File: src/rtl/regfile24_wb_arbiter_if.sv
// Writeback arbiter bus: ALU and memory-return request channels, register-file
// write port, and the status outputs used by issue logic.
interface regfile24_wb_arbiter_if #(
   parameter int unsigned FIFO_DEPTH = 4
);
   localparam int unsigned DEST_W = 5;
   localparam int unsigned DATA_W = 24;
   localparam int unsigned NREGS  = 32;
   localparam int unsigned CNT_W  = $clog2(FIFO_DEPTH) + 1;

   logic              alu_valid_i;
   logic [DEST_W-1:0] alu_dest_i;
   logic [DATA_W-1:0] alu_data_i;
   logic              alu_ready_o;

   logic              mem_valid_i;
   logic [DEST_W-1:0] mem_dest_i;
   logic [DATA_W-1:0] mem_data_i;
   logic              mem_ready_o;

   logic [DEST_W-1:0] dest_o;
   logic [DATA_W-1:0] data_w_o;
   logic              dest_we_o;

   logic [NREGS-1:0]  pending_mask_o;
   logic [CNT_W-1:0]  fifo_count_o;

   // Arbiter side
   modport slave (
      input  alu_valid_i, alu_dest_i, alu_data_i,
      output alu_ready_o,
      input  mem_valid_i, mem_dest_i, mem_data_i,
      output mem_ready_o,
      output dest_o, data_w_o, dest_we_o,
      output pending_mask_o, fifo_count_o
   );

   // Producer / register-file side
   modport master (
      output alu_valid_i, alu_dest_i, alu_data_i,
      input  alu_ready_o,
      output mem_valid_i, mem_dest_i, mem_data_i,
      input  mem_ready_o,
      input  dest_o, data_w_o, dest_we_o,
      input  pending_mask_o, fifo_count_o
   );
endinterface

File: src/rtl/regfile24_wb_arbiter.sv
// Writeback arbiter for the 24-bit x 32 control-unit register file.
// ALU writes have priority; memory returns queue in a FIFO and are force-drained
// after STARVE_LIMIT consecutive lost arbitrations.
module regfile24_wb_arbiter #(
   parameter int unsigned FIFO_DEPTH   = 4,
   parameter int unsigned STARVE_LIMIT = 8
) (
   input  logic                  core_clock_i,
   input  logic                  core_reset_n_i,
   regfile24_wb_arbiter_if.slave wb
);
   localparam int unsigned PTR_W  = $clog2(FIFO_DEPTH);
   localparam int unsigned CNT_W  = PTR_W + 1;
   localparam int unsigned DEST_W = 5;
   localparam int unsigned DATA_W = 24;
   localparam int unsigned NREGS  = 32;
   localparam int unsigned STV_W  = 8;

   typedef enum logic {
      ARB_ALU,
      ARB_DRAIN
   } arb_state_e;

   arb_state_e        state_q, state_d;
   logic [DEST_W-1:0] fifo_dest_q [FIFO_DEPTH];
   logic [DATA_W-1:0] fifo_data_q [FIFO_DEPTH];
   logic [PTR_W-1:0]  rd_ptr_q, wr_ptr_q;
   logic [CNT_W-1:0]  count_q, count_d;
   logic [STV_W-1:0]  starve_cnt_q, starve_cnt_d;
   logic [DEST_W-1:0] dest_q;
   logic [DATA_W-1:0] data_q;
   logic              we_q;

   logic              fifo_empty;
   logic              fifo_ready;
   logic              push;
   logic              pop;
   logic              alu_grant;
   logic [PTR_W-1:0]  slot_ofs;
   logic [NREGS-1:0]  pending_mask;

   assign fifo_empty = (count_q == '0);
   assign fifo_ready = (count_q != CNT_W'(FIFO_DEPTH));
   assign push       = wb.mem_valid_i && fifo_ready;
   assign count_d    = count_q + CNT_W'(push) - CNT_W'(pop);

   assign wb.alu_ready_o    = (state_q != ARB_DRAIN);
   assign wb.mem_ready_o    = fifo_ready;
   assign wb.dest_o         = dest_q;
   assign wb.data_w_o       = data_q;
   assign wb.dest_we_o      = we_q;
   assign wb.pending_mask_o = pending_mask;
   assign wb.fifo_count_o   = count_q;

   // Arbitration state register
   always_ff @(posedge core_clock_i or negedge core_reset_n_i) begin
      if (!core_reset_n_i) begin
         state_q      <= ARB_ALU;
         starve_cnt_q <= '0;
      end else begin
         state_q      <= state_d;
         starve_cnt_q <= starve_cnt_d;
      end
   end

   // Grant selection, starvation tracking and forced-drain entry
   always_comb begin
      state_d      = state_q;
      alu_grant    = 1'b0;
      pop          = 1'b0;
      starve_cnt_d = starve_cnt_q;
      case (state_q)
         ARB_ALU: begin
            if (wb.alu_valid_i) begin
               alu_grant = 1'b1;
            end else if (!fifo_empty) begin
               pop = 1'b1;
            end
         end
         ARB_DRAIN: begin
            pop     = !fifo_empty;
            state_d = ARB_ALU;
         end
         default: state_d = ARB_ALU;
      endcase
      if (pop || fifo_empty) begin
         starve_cnt_d = '0;
      end else if (alu_grant) begin
         starve_cnt_d = starve_cnt_q + STV_W'(1);
      end
      // Counter only reaches the limit while the FIFO is non-empty, so a drain always has an entry
      if (state_q == ARB_ALU && starve_cnt_d == STV_W'(STARVE_LIMIT)) begin
         state_d = ARB_DRAIN;
      end
   end

   // FIFO pointers and occupancy
   always_ff @(posedge core_clock_i or negedge core_reset_n_i) begin
      if (!core_reset_n_i) begin
         rd_ptr_q <= '0;
         wr_ptr_q <= '0;
         count_q  <= '0;
      end else begin
         if (push) wr_ptr_q <= wr_ptr_q + PTR_W'(1);
         if (pop)  rd_ptr_q <= rd_ptr_q + PTR_W'(1);
         count_q <= count_d;
      end
   end

   // FIFO storage; validity is tracked by the pointers, so no reset needed
   always_ff @(posedge core_clock_i) begin
      if (push) begin
         fifo_dest_q[wr_ptr_q] <= wb.mem_dest_i;
         fifo_data_q[wr_ptr_q] <= wb.mem_data_i;
      end
   end

   // Registered register-file write port; address/data hold when idle
   always_ff @(posedge core_clock_i or negedge core_reset_n_i) begin
      if (!core_reset_n_i) begin
         dest_q <= '0;
         data_q <= '0;
         we_q   <= 1'b0;
      end else begin
         we_q <= alu_grant || pop;
         if (alu_grant) begin
            dest_q <= wb.alu_dest_i;
            data_q <= wb.alu_data_i;
         end else if (pop) begin
            dest_q <= fifo_dest_q[rd_ptr_q];
            data_q <= fifo_data_q[rd_ptr_q];
         end
      end
   end

   // Pending-write mask: OR of one-hot destinations of every occupied slot
   always_comb begin
      pending_mask = '0;
      slot_ofs     = '0;
      for (int unsigned i = 0; i < FIFO_DEPTH; i++) begin
         slot_ofs = PTR_W'(i) - rd_ptr_q;
         if (CNT_W'(slot_ofs) < count_q) begin
            pending_mask[fifo_dest_q[i]] = 1'b1;
         end
      end
   end
endmodule

File: src/flat_wrapper.sv
// flat-port wrapper written by rule: the top's interface ports become plain ports
module regfile24_wb_arbiter_flat 
#(
   parameter int unsigned FIFO_DEPTH   = 4,
   parameter int unsigned STARVE_LIMIT = 8
)
  (core_clock_i, core_reset_n_i, wb_alu_valid_i, wb_alu_dest_i, wb_alu_data_i, wb_alu_ready_o, wb_mem_valid_i, wb_mem_dest_i, wb_mem_data_i, wb_mem_ready_o, wb_dest_o, wb_data_w_o, wb_dest_we_o, wb_pending_mask_o, wb_fifo_count_o);
  regfile24_wb_arbiter_if #(.FIFO_DEPTH(FIFO_DEPTH)) wb_i ();
  input  logic core_clock_i;
  input  logic core_reset_n_i;
  input wire logic [$bits(wb_i.alu_valid_i)-1:0] wb_alu_valid_i;
  input wire logic [$bits(wb_i.alu_dest_i)-1:0] wb_alu_dest_i;
  input wire logic [$bits(wb_i.alu_data_i)-1:0] wb_alu_data_i;
  output wire logic [$bits(wb_i.alu_ready_o)-1:0] wb_alu_ready_o;
  input wire logic [$bits(wb_i.mem_valid_i)-1:0] wb_mem_valid_i;
  input wire logic [$bits(wb_i.mem_dest_i)-1:0] wb_mem_dest_i;
  input wire logic [$bits(wb_i.mem_data_i)-1:0] wb_mem_data_i;
  output wire logic [$bits(wb_i.mem_ready_o)-1:0] wb_mem_ready_o;
  output wire logic [$bits(wb_i.dest_o)-1:0] wb_dest_o;
  output wire logic [$bits(wb_i.data_w_o)-1:0] wb_data_w_o;
  output wire logic [$bits(wb_i.dest_we_o)-1:0] wb_dest_we_o;
  output wire logic [$bits(wb_i.pending_mask_o)-1:0] wb_pending_mask_o;
  output wire logic [$bits(wb_i.fifo_count_o)-1:0] wb_fifo_count_o;
  assign wb_i.alu_valid_i = wb_alu_valid_i;
  assign wb_i.alu_dest_i = wb_alu_dest_i;
  assign wb_i.alu_data_i = wb_alu_data_i;
  assign wb_alu_ready_o = wb_i.alu_ready_o;
  assign wb_i.mem_valid_i = wb_mem_valid_i;
  assign wb_i.mem_dest_i = wb_mem_dest_i;
  assign wb_i.mem_data_i = wb_mem_data_i;
  assign wb_mem_ready_o = wb_i.mem_ready_o;
  assign wb_dest_o = wb_i.dest_o;
  assign wb_data_w_o = wb_i.data_w_o;
  assign wb_dest_we_o = wb_i.dest_we_o;
  assign wb_pending_mask_o = wb_i.pending_mask_o;
  assign wb_fifo_count_o = wb_i.fifo_count_o;
  regfile24_wb_arbiter #(.FIFO_DEPTH(FIFO_DEPTH), .STARVE_LIMIT(STARVE_LIMIT)) u_core (.core_clock_i(core_clock_i), .core_reset_n_i(core_reset_n_i), .wb(wb_i));
endmodule
File: config.mk
export PLATFORM = ihp-sg13g2
export DESIGN_NAME = regfile24_wb_arbiter_flat
export DESIGN_NICKNAME = d
export VERILOG_FILES = /design/src/rtl/regfile24_wb_arbiter_if.sv /design/src/rtl/regfile24_wb_arbiter.sv /design/src/flat_wrapper.sv
export SDC_FILE = /design/constraint.sdc
export NUM_CORES = 1
export LEC_CHECK = 0
export ABC_CLOCK_PERIOD_IN_PS = 1150
export BUFFER_PORTS_ARGS = -buffer_cell sg13g2_buf_2
export CAP_MARGIN = 10
export CORE_UTILIZATION = 50
export CTS_CLUSTER_SIZE = 8
export DETAILED_ROUTE_END_ITERATION = 16
export GPL_TIMING_DRIVEN = 1
export PLACE_DENSITY_LB_ADDON = 0.2
export RECOVER_POWER = 100
export REMOVE_ABC_BUFFERS = 1
export SLEW_MARGIN = 20
export SYNTH_ARGS = -nofsm -noshare
export SYNTH_HDL_FRONTEND = slang
export SYNTH_SLANG_ARGS = --single-unit
File: constraint.sdc
create_clock -name core_clock_i -period 1.15 [get_ports core_clock_i]
set_clock_uncertainty 0.2 [all_clocks]
set_input_delay 0.23 -clock core_clock_i [delete_from_list [all_inputs] [get_ports core_clock_i]]
set_output_delay 0.23 -clock core_clock_i [all_outputs]
set_load 0.05 [all_outputs]
# --- After elaboration in Yosys (flattened, before gate mapping) ---
# Memories as Yosys holds them, arrays and structs flattened.
# Cells that the tools add are included.
word_totals:
  regBits: 46
  ram_bits: 116
  out_inout_bits: 67
  elab_cells: 74
  mem_count: 2
op_classes:
  n_addsub: 9
  order_cmp: 12
  n_eq_ne: 2
  mux: 26
  n_bitwise: 4
  n_reduce_logical: 11
mem_list:
  columns: ["memory", "words", "width", "rd", "rd_ports_with_merged_regs", "wr", "line_no", "text"]
  rows:
  - ["u_core.fifo_data_q", 4, 24, 1, 0, 1, "regfile24_wb_arbiter.sv:26", "logic [DATA_W-1:0] fifo_data_q [FIFO_DEPTH];"]
  - ["u_core.fifo_dest_q", 4, 5, 5, 0, 1, "regfile24_wb_arbiter.sv:25", "logic [DEST_W-1:0] fifo_dest_q [FIFO_DEPTH];"]
op_table:
  columns: ["cell", "count"]
  rows:
  - ["$mux 32", 4]
  - ["$or 32x32->32", 3]
  - ["$mux 24", 2]
  - ["$lt 5x6->1 const B", 4]
  - ["$demux 1 s5", 4]
  - ["$ge 5x1->1 const B", 4]
  - ["$mux 8", 2]
  - ["$lt 2x3->1", 4]
  - ["$mux 1", 11]
  - ["$mux 5", 2]
  - ["$add 8x1->8 const B", 1]
  - ["$eq 8x4->1 const B", 1]
  - ["$logic_and 1x1->1", 6]
  - ["$add 2x1->2 const B", 2]
  - ["$sub 1x2->2 const A", 2]
  - ["$sub 2x2->2 const A", 2]
  - ["$add 3x1->3", 1]
  - ["$logic_not 3->1", 1]
  - ["$ne 3x3->1 const B", 1]
  - ["$sub 3x1->3", 1]
  - ["$logic_or 1x1->1", 2]
  - ["$pmux 1 s2", 1]
  - ["$reduce_bool 2->1", 1]
  - ["$logic_not 1->1", 1]
  - ["$not 1->1", 1]

# --- Longest topological paths before layout ---
# Gate-level depths: netlist (run 1).
depth:
  depth_word: 11
  ltp_mapped: 8
  ltp_nobuf: 4

# --- Least setup slack after synthesis (run 1) ---
# No wires, ideal clock.
synth_path:
  path_type: "reg2out"
  from: "register u_core.count_q[0], in the netlist u_core.wb.fifo_count_o[0]"
  to: "output wb_pending_mask_o[10]"
  arrival_time_ns: 1.385
  required_ns: 0.720
  slack_ns: -0.665
  path_stages_with_launch: 8
  path_buffers: 3
  path_cell_list: "dfrbpq_1 -> buf_16 -> o21ai_1 -> a221oi_1 -> buf_4 -> buf_4 -> o21ai_1 -> nand4_1"
synth_between:
  elab_chain_len: 8
  elab_cells_between_ends: 11
  classes_between: "4 x order compare; 4 x mux; 3 x bitwise"
synth_rtl:
  columns: ["item", "line_no", "text"]
  rows:
  - ["start: declaration", "regfile24_wb_arbiter.sv:28", "logic [CNT_W-1:0] count_q, count_d;"]
  - ["start signal: assignment", "regfile24_wb_arbiter.sv:106", "count_q <= count_d;"]
  - ["$lt 2x3->1", "regfile24_wb_arbiter.sv:142", "if (CNT_W'(slot_ofs) < count_q) begin"]
  - ["$mux 32", "regfile24_wb_arbiter.sv:142", null]
  - ["$or 32x32->32 (no line)", null, null]
  - ["$mux 32", "regfile24_wb_arbiter.sv:142", null]
  - ["$or 32x32->32 (no line)", null, null]
  - ["$mux 32", "regfile24_wb_arbiter.sv:142", null]
  - ["$or 32x32->32 (no line)", null, null]
  - ["$mux 32 *", "regfile24_wb_arbiter.sv:142", null]
  - ["end: declaration", "flat_wrapper.sv:22", "output wire logic [$bits(wb_i.pending_mask_o)-1:0] wb_pending_mask_o;"]
# Every way passes the cells marked *; elsewhere a longest branch is shown, timed or not.

# --- Worst setup path in the final report (run 1) ---
layout_path:
  from: "register u_core.rd_ptr_q[0]"
  to: "output wb_pending_mask_o[15]"
layout_between:
  elab_chain_len: 9
  elab_cells_between_ends: 15
  classes_between: "4 x add/sub; 4 x order compare; 4 x mux; 3 x bitwise"
layout_rtl:
  columns: ["item", "line_no", "text"]
  rows:
  - ["start: declaration", "regfile24_wb_arbiter.sv:27", "logic [PTR_W-1:0] rd_ptr_q, wr_ptr_q;"]
  - ["start signal: assignment", "regfile24_wb_arbiter.sv:105", "if (pop) rd_ptr_q <= rd_ptr_q + PTR_W'(1);"]
  - ["$sub 1x2->2", "regfile24_wb_arbiter.sv:141", "slot_ofs = PTR_W'(i) - rd_ptr_q;"]
  - ["$lt 2x3->1", "regfile24_wb_arbiter.sv:142", null]
  - ["$mux 32", "regfile24_wb_arbiter.sv:142", null]
  - ["$or 32x32->32 (no line)", null, null]
  - ["$mux 32", "regfile24_wb_arbiter.sv:142", null]
  - ["$or 32x32->32 (no line)", null, null]
  - ["$mux 32", "regfile24_wb_arbiter.sv:142", null]
  - ["$or 32x32->32 (no line)", null, null]
  - ["$mux 32 *", "regfile24_wb_arbiter.sv:142", null]
# Marks and branches as above.

==> flow_summary.toml, run 1 <==
[floorplan]
dieArea_um2 = 47800
fp.dieH_um = 219
ioPinCount = 129
rows = 48
die_w_um = 219
initial_core_util_pct = 50.8
tap_cells = 0
core_area_um2 = 33200

[final_layout]
final_common_cell = "dfrbpq_1"
layout_common_cells = "152 x dfrbpq_1, 129 x buf_2, 116 x mux2_1, 116 x tiehi, 105 x buf_8"
antenna_cells = 0
nets = 1433
final_util_pct = 71.6
instances_no_fill = 1371
drive_gt1_share_pct = 24.4
ff_latch_area_um2 = 7950
fillers = 1414
multi_input_area_um2 = 7320
syn_to_final_growth_pct = 40.9

[placed_design]
hpwl_um = 29000
io_buffers = 128
place_inst = 1254
gp_congestion = 0.535

[cts]
cts.sinks = 162
path_clk_slew_ns = 0.03
clk_latency_ns = 0.38
cts_tree = "built"
cts_buffer_depth = 3
cts.htree.levels = 5
cts_buffers = 49
clock-root-buffer = "buf_8"

[worst_setup_path]
crit_slowest_cell = "dfrbpq_2"
end_kind = "output pin"
r2r_cells = 7
path_max_fanout = 8
critical_path_required_ns = 0.72
rrSetupSlack_ns = -0.32
arrival_ns = 1.47
path_cells = "o21ai_1, a221oi_1, buf_4, buf_8, o21ai_1, nand4_1, buf_4"
cp_num_buf_inv = 3
worstSetupPathType = "reg2out"
critPathMaxStageDelay_ns = 0.21
rr_startpoint = "u_core.wb.fifo_count_o[0]$_DFF_PN0_"
r2r_end = "u_core.fifo_data_q[0][19]$_DFFE_PP_"
cpLargestDelayFamily = "buffers and inverters"
start_kind = "register"

[min_path]
whs_endpoint = "u_core.wr_ptr_q[0]$_DFFE_PN0P_"
worstHoldPathCells = 4
hold_class = "in2reg"
hp-start = "wb_mem_valid_i"

[synth]
ys_warn_count = 1
avgSynthCellArea_um2 = 19.1
ys_seq_area_share_pct = 47.1
synth_top_area_share_pct = 47.1
synth_area_leader_cell = "dfrbpq_1"
post_synth_num_cell_types = 35
synthTopCellsByArea = "dfrbpq_1 47%, mux2_1 12%, mux4_1 6.6%, o21ai_1 3.6%, nand4_1 3.2%"
syn_inst = 881
synth_area_um2 = 16900
postSynthRegisterBits = 162

[routing]
dr.pass1.iters = 5
drc = 0
drt_iter0_drc = 379
vias_per_cell = 6.00
routedWlPerCell_um = 27.8
totalWireLength_um = 38100
vias = 8221
ant_nets = 0

[pwr]
power.leakage_nw = 831
p_total_mw = 34.2
power.density_nw_per_um2 = 1440
irDropWorstVdd_mv = 20.8

[global_routing]
first_global_vias = 8758
grt_pass1_wl_um = 59100
grt_max_degree = 17
grt_usage_pct = 10.6
antenna_found_initial = 0
overflow = 0

[run_status]
violations = "max-fanout violations, negative setup slack"
status = "finished with violations"

[flow_run]
drv_cap = 0

[sta]
slew-limit-headroom_pct = 88.6
hold_slack_ns = 0.0386
maxSlewViolCount = 0
drv_fanout = 1
final.setup.worst_slack_ns = -0.747
hold_violations = 0
setup_tns_ns = -62.05
fmax_ghz = 0.527
tightest_slew_ns = 0.285
finalCriticalPeriod_ns = 1.90
rsz0062_at_grt = "true"
setup_viol_count_final = 216
fin_crit_sh_pct = 165
==> synthesized netlist by cell type, drive strengths merged <==
master,number
a21o,1
and3,11
a22oi,31
nand2b,40
or2,1
nand4,49
tiehi,1
nor4,25
nor2,20
a221oi,3
and2,4
xor2,5
nand3b,1
nand2,9
a21oi,34
mux2,116
nor3,49
buf,110
o21ai,67
xnor2,6
mux4,29
or3,1
inv,42
nor2b,11
dfrbpq,162
nand3,52
and4,1
==> kinds of logic after synthesis <==
kind of cell	share of synthesized area, %
mux	19.0
compound gates	7.80
flops	47.1
other cells	0.0431
buf+inv	9.46
xor+xnor	0.947
simple gates	15.6
==> registers in the layout (all words and copies together) (netlist names) <==
| register | flops |
|---|---|
| u_core.fifo_data_q | 96 |
| u_core.fifo_dest_q | 20 |
| u_core.rd_ptr_q | 2 |
| u_core.starve_cnt_q | 8 |
| u_core.state_q | 1 |
| u_core.wb.data_w_o | 24 |
| u_core.wb.dest_o | 5 |
| u_core.wb.dest_we_o | 1 |
| u_core.wb.fifo_count_o | 3 |
| u_core.wr_ptr_q | 2 |
==> area by class of cell <==
class                   instances  share of cell area, %
inverters                      42                  0.985
clock buffers                  49                   6.33
flip-flops and latches        162                   33.5
multi-input cells             566                   30.8
tie cells                     116                   3.54
clock inverters                 2                 0.0458
repair buffers                434                   24.8
==> per-stage QoR <==
step	worst slack, ns	area, um^2
floorplan	-2.28	16300
global placement	-0.356	20600
detailed placement	-0.433	20600
CTS	-0.744	23600
global route	-0.878	23800
finish	-0.747	23800
==> tightest hold or removal path: stages <==
cell     delay, ns
buf_2         0.06
inv_1         0.06
a21o_1        0.14
xnor2_1       0.07
==> how the worst max path moves through the flow <==
stage	from	endpoint	slack, ns	cells past startpoint
2_1_floorplan	u_core.wb.fifo_count_o[2]$_DFF_PN0_	u_core.wb.fifo_count_o[0]$_DFF_PN0_	-2.28	4
3_3_place_gp	u_core.rd_ptr_q[0]$_DFFE_PN0P_	wb_pending_mask_o[20]	-0.36	7
3_5_place_dp	u_core.rd_ptr_q[0]$_DFFE_PN0P_	u_core.wb.data_w_o[0]$_DFFE_PN0P_	-0.43	5
4_1_cts	u_core.rd_ptr_q[0]$_DFFE_PN0P_	wb_pending_mask_o[15]	-0.74	7
5_1_grt	u_core.wb.fifo_count_o[0]$_DFF_PN0_	wb_pending_mask_o[28]	-0.88	7
6_report	u_core.rd_ptr_q[0]$_DFFE_PN0P_	wb_pending_mask_o[15]	-0.75	7
==> routing by layer <==
metal	global-route usage [%]	wire (um)
Metal5	0	65
Metal4	0.267	1580
Metal3	17.0	16600
Metal2	26.1	19800
==> repair_timing <==
action                                 4_1_cts  5_1_grt
endpoints found under the hold margin      149        1
hold buffers                                60        1
setup endpoints to repair                  220      227
cloned                                       0        0
resized for setup                           89       17
setup buffers                                2        3
pin swaps                                   26       11
==> power by group <==
part	total, mW	switching, mW	internal, mW
clock network	5.98	1.86	4.13
registers	12.5	1.19	11.3
logic	15.7	7.38	8.33
No activity file was read; power rests on OpenSTA's default activity.
==> run 2, diff against run 1 <==
Settings changed: BUFFER_PORTS_ARGS -buffer_cell sg13g2_buf_2 to -buffer_cell sg13g2_buf_4.
==> run 2 against run 1 <==
Fmax decreased by 6.2%. Critical endpoint is now wb_pending_mask_o[31]. Non-clock buffer count decreased by 4. Largest power group unchanged. Sequential power about the same. The flow still finishes with violations (max-fanout violations, negative setup slack).
==> flow_summary.toml, run 2 (synthesis results as in run 1) <==
[sta]
drv_fanout = 1
setup_viol_count_final = 211
fin_crit_sh_pct = 176
hold_slack_ns = 0.0357
rsz0062_at_grt = "true"
maxSlewViolCount = 0
hold_violations = 0
final.setup.worst_slack_ns = -0.873
tightest_slew_ns = 0.259
slew-limit-headroom_pct = 89.7
finalCriticalPeriod_ns = 2.02
fmax_ghz = 0.494

[global_routing]
grt_pass1_wl_um = 59600
overflow = 0
antenna_found_initial = 0
grt_usage_pct = 10.7
first_global_vias = 8613
grt_max_degree = 17

[worst_setup_path]
crit_slowest_cell = "dfrbpq_2"
arrival_ns = 1.59
r2r_end = "u_core.fifo_data_q[0][23]$_DFFE_PP_"
rrSetupSlack_ns = -0.41
rr_startpoint = "u_core.wb.fifo_count_o[1]$_DFF_PN0_"
crit_end = "wb_pending_mask_o[31]"
cp.depth = 8
r2r_cells = 7
critPathMaxStageDelay_ns = 0.22
cp_num_buf_inv = 4
path_cells = "o21ai_1, a221oi_1, buf_4, buf_4, buf_8, o21ai_1, nand4_1, buf_4"
start_kind = "register"
cp_common_cell = "buf_4"
worstSetupPathType = "reg2out"
cpLargestDelayFamily = "buffers and inverters"
critical_path_required_ns = 0.72
end_kind = "output pin"
crit_path_start = "u_core.wb.fifo_count_o[0]$_DFF_PN0_"
path_max_fanout = 5

[routing]
ant_nets = 0
drc = 0
drt_iter0_drc = 466
totalWireLength_um = 39000
dr.pass1.iters = 5
vias = 8349
vias_per_cell = 6.11
routedWlPerCell_um = 28.5

[pwr]
power.leakage_nw = 807
irDropWorstVdd_mv = 16.3
power.density_nw_per_um2 = 1460
p_total_mw = 35.9

[placed_design]
placedInstanceArea_um2 = 21100
gp_congestion = 0.522
hpwl_um = 28400
place_inst = 1243
io_buffers = 128

[floorplan]
initial_core_util_pct = 50.8
tap_cells = 0
ioPinCount = 129
fp.dieH_um = 219
die_w_um = 219
core_area_um2 = 33200
dieArea_um2 = 47800
rows = 48

[final_layout]
final_common_cell = "dfrbpq_1"
fillers = 1325
largest_reg_flops = 96
nets = 1429
multi_input_area_um2 = 7340
ff_latch_area_um2 = 7960
final_area_um2 = 24600
antenna_cells = 0
instances_no_fill = 1367
syn_to_final_growth_pct = 46.2
drive_gt1_share_pct = 25.7
top_register = "u_core.fifo_data_q"
layout_common_cells = "150 x dfrbpq_1, 144 x buf_4, 116 x mux2_1, 116 x tiehi, 102 x buf_8"

[cts]
clk_latency_ns = 0.38
cts_buffers = 49
clock-root-buffer = "buf_8"
cts.htree.levels = 5
cts_buffer_depth = 3
path_clk_slew_ns = 0.03
post_cts_hold_buffer_count = 60
cts.sinks = 162
cts_tree = "built"

[run_status]
status = "finished with violations"
violations = "max-fanout violations, negative setup slack"

[flow_run]
drv_cap = 0

[min_path]
hold_class = "in2reg"
[run 2: worst min path at each step]
stage                                              startpoint                                   to  slack, ns  cells after the start
after floorplan              u_core.starve_cnt_q[0]$_DFF_PN0_     u_core.starve_cnt_q[0]$_DFF_PN0_       0.08                      1
after global placement    u_core.fifo_data_q[2][11]$_DFFE_PP_  u_core.fifo_data_q[2][11]$_DFFE_PP_       0.11                      1
after detailed placement   u_core.fifo_data_q[1][1]$_DFFE_PP_   u_core.fifo_data_q[1][1]$_DFFE_PP_       0.11                      1
after CTS                                      wb_mem_valid_i  u_core.wb.fifo_count_o[0]$_DFF_PN0_       0.02                      5
after global routing                           wb_mem_valid_i  u_core.wb.fifo_count_o[0]$_DFF_PN0_      0.004                      5
final                                          wb_mem_valid_i  u_core.wb.fifo_count_o[0]$_DFF_PN0_       0.04                      5
[run 2: area by class of cell]
class,instances,area share (%)
flip-flops and latches,162,32.3
clock inverters,2,0.0442
repair buffers,430,27.4
clock buffers,49,6.10
multi-input cells,566,29.8
inverters,42,0.950
tie cells,116,3.42
[run 2: repair_timing]
action | CTS | global route
hold endpoints to repair | 156 | 1
setup buffers | 8 | 6
resized for setup | 86 | 33
pin swaps | 25 | 41
setup endpoints to repair | 212 | 224
[run 2: worst reg2reg max path, stage by stage (launching register included)]
cell and delay, ns:
dfrbpq_2 0.22, buf_1 0.17, nor2_2 0.09, a21o_1 0.17
nor3_2 0.15, buf_2 0.16, buf_8 0.11, mux2_1 0.16
[run 2: per-stage QoR]
step	util (%)	worst slack [ns]	TNS, ns
6_report	74.3	-0.873	-68.33
5_1_grt	74.3	-0.990	-87.58
4_1_cts	73.1	-0.761	-54.27
3_5_place_dp	63.5	-0.388	-51.45
3_3_place_gp	63.5	-0.349	-46.11
2_1_floorplan	-	-2.28	-312.87
[run 2: power breakdown]
part           internal (mW)  total [mW]  switching, mW
combinational           9.56        17.2           7.69
clock                   4.13        6.05           1.92
sequential              11.3        12.6           1.23
[run 2: routing by layer]
| layer | up-vias | wire length [um] | track usage (%) |
|---|---|---|---|
| Metal1 | 4222 | - | - |
| Metal2 | 3843 | 20500 | 27.2 |
| Metal3 | 280 | 16800 | 16.6 |
| Metal4 | 4 | 1770 | 0.396 |
| Metal5 | - | 20 | 0 |
==> run 3, diff against run 2 <==
Settings changed: CORE_UTILIZATION 50 to 40.
==> run 3 against run 2 <==
The flow still finishes with violations (max-fanout violations, negative setup slack). Core utilization fell by 15 points. Sequential power barely moved. Non-clock buffer count rose by 17. Hold slack improved by 0.028 ns. Critical path depth did not move. Fmax rose by 6.6%. Worst setup slack improved by 0.13 ns. Largest power group unchanged.
==> flow_summary.toml, run 3 (synthesis results as in run 1) <==
[run_status]
status = "finished with violations"
violations = "max-fanout violations, negative setup slack"

[worst_setup_path]
crit_path_start = "u_core.rd_ptr_q[0]$_DFFE_PN0P_"
arrival_ns = 1.47
start_kind = "register"
end_kind = "output pin"
rr_startpoint = "u_core.wb.fifo_count_o[1]$_DFF_PN0_"
path_max_fanout = 8
worstSetupPathType = "reg2out"
critical_path_required_ns = 0.72

[sta]
final.setup.worst_slack_ns = -0.747
slew-limit-headroom_pct = 88.5
setup_tns_ns = -56.60
rsz0062_at_grt = "true"
fmax_ghz = 0.527
fin_crit_sh_pct = 165
setup_viol_count_final = 218
tightest_slew_ns = 0.288
drv_fanout = 1
hold_violations = 0
finalCriticalPeriod_ns = 1.90
maxSlewViolCount = 0

[routing]
totalWireLength_um = 38500
wl_metal2_um = 19900
routedWlPerCell_um = 27.8
dr.pass1.iters = 5
routed-wl-metal4_um = 1240
drt_iter0_drc = 477
wl_metal3_um = 17400
drc = 0
ant_nets = 0
vias_per_cell = 5.90
vias = 8160

[pwr]
power.leakage_nw = 1280
irDropWorstVdd_mv = 19.1
power.density_nw_per_um2 = 1420

[global_routing]
antenna_found_initial = 0
grt_pass1_wl_um = 59200
grt_usage_pct = 8.82
overflow = 0
first_global_vias = 8587
grt_max_degree = 17

[floorplan]
initial_core_util_pct = 41.0
tap_cells = 0
fp.dieH_um = 240
core_area_um2 = 41100
rows = 53
die_w_um = 240
dieArea_um2 = 57700
ioPinCount = 129

[final_layout]
drive_gt1_share_pct = 24.2
fillers = 2105
antenna_cells = 0
top_register = "u_core.fifo_data_q"
final_area_um2 = 24200
layout_common_cells = "152 x buf_4, 152 x dfrbpq_1, 117 x buf_1"
nets = 1446
largest_reg_flops = 96
syn_to_final_growth_pct = 43.5

[min_path]
hp-start = "wb_alu_valid_i"
hold_class = "in2reg"

[placed_design]
hpwl_um = 29600
io_buffers = 128
gp_congestion = 0.547
placedInstanceArea_um2 = 21300

[cts]
cts.htree.levels = 5
cts_tree = "built"
clock-root-buffer = "buf_8"
cts.sinks = 162
cts_buffer_depth = 3
clk_latency_ns = 0.37
cts_buffers = 49
path_clk_slew_ns = 0.03

[flow_run]
drv_cap = 0
## run 3: changes by cell type in the layout (fill, tap and decap cells not counted), moves of 2 or more
cell,previous run,this run
buf_2,46,49
dfrbpq_1,150,152
buf_4,144,152
dfrbpq_2,12,10
buf_1,89,117
buf_8,102,91
buf_16,38,26
## run 3: final timing paths
path,end,slack (ns),cells after the start
min reg2reg,u_core.fifo_data_q[1][22]$_DFFE_PP_,0.12,1
max in group asynchronous,u_core.wb.data_w_o[2]$_DFFE_PN0P_,-0.10,4
max,wb_pending_mask_o[19],-0.75,8
min,u_core.starve_cnt_q[7]$_DFF_PN0_,0.06,5
max reg2reg,u_core.fifo_data_q[1][5]$_DFFE_PP_,-0.29,7
min in group asynchronous,u_core.wb.data_w_o[6]$_DFFE_PN0P_,0.31,2
## run 3: power by group
part | internal, mW | switching, mW
clock | 4.13 | 1.85
combinational | 8.35 | 7.51
sequential | 11.3 | 1.12
## run 3: what timing repair did
| action | in CTS | in global routing |
|---|---|---|
| hold buffers | 61 | 0 |
| pin swaps | 15 | 19 |
| endpoints found under the hold margin | 159 | 0 |
| setup buffers | 4 | 5 |
| endpoints found under the setup margin | 204 | 220 |
| resized for setup | 47 | 11 |
## run 3: critical path, cell delays in order (launching register included)
cell,delay [ns]
dfrbpq_2,0.19
buf_1,0.08
nand3_1,0.11
a22oi_1,0.13
buf_8,0.13
buf_8,0.08
nand4_1,0.14
nand4_1,0.11
buf_4,0.15
## run 3: layout make-up
type                    count  area (um^2)  share of cell area [%]
multi-input cells         566         7330                    30.3
inverters                  42          232                   0.960
tie cells                 116          842                    3.48
clock inverters             2         10.9                  0.0450
repair buffers            447         6320                    26.1
clock buffers              49         1500                    6.22
flip-flops and latches    162         7950                    32.9
## run 3: routing by layer
| layer | track usage, % | up-vias | part of all wire, % |
|---|---|---|---|
| Metal1 | - | 4256 | - |
| Metal2 | 21.5 | 3696 | 52 |
| Metal3 | 14.4 | 206 | 45 |
| Metal4 | 0.0680 | 2 | 3.2 |
| Metal5 | 0 | - | 0.0078 |
## run 3: through the flow
step	total power, mW	util [%]	instances	setup WS [ns]	hold slack (ns)
floorplan	20.2	-	886	-2.28	0.0809
global placement	27.2	51.8	1263	-0.353	0.108
detailed placement	27.3	51.8	1263	-0.357	0.109
CTS	34.1	58.7	1379	-0.730	0.0441
global route	35.9	58.9	1384	-0.868	0.0515
finish	34.3	58.9	1384	-0.747	0.0641
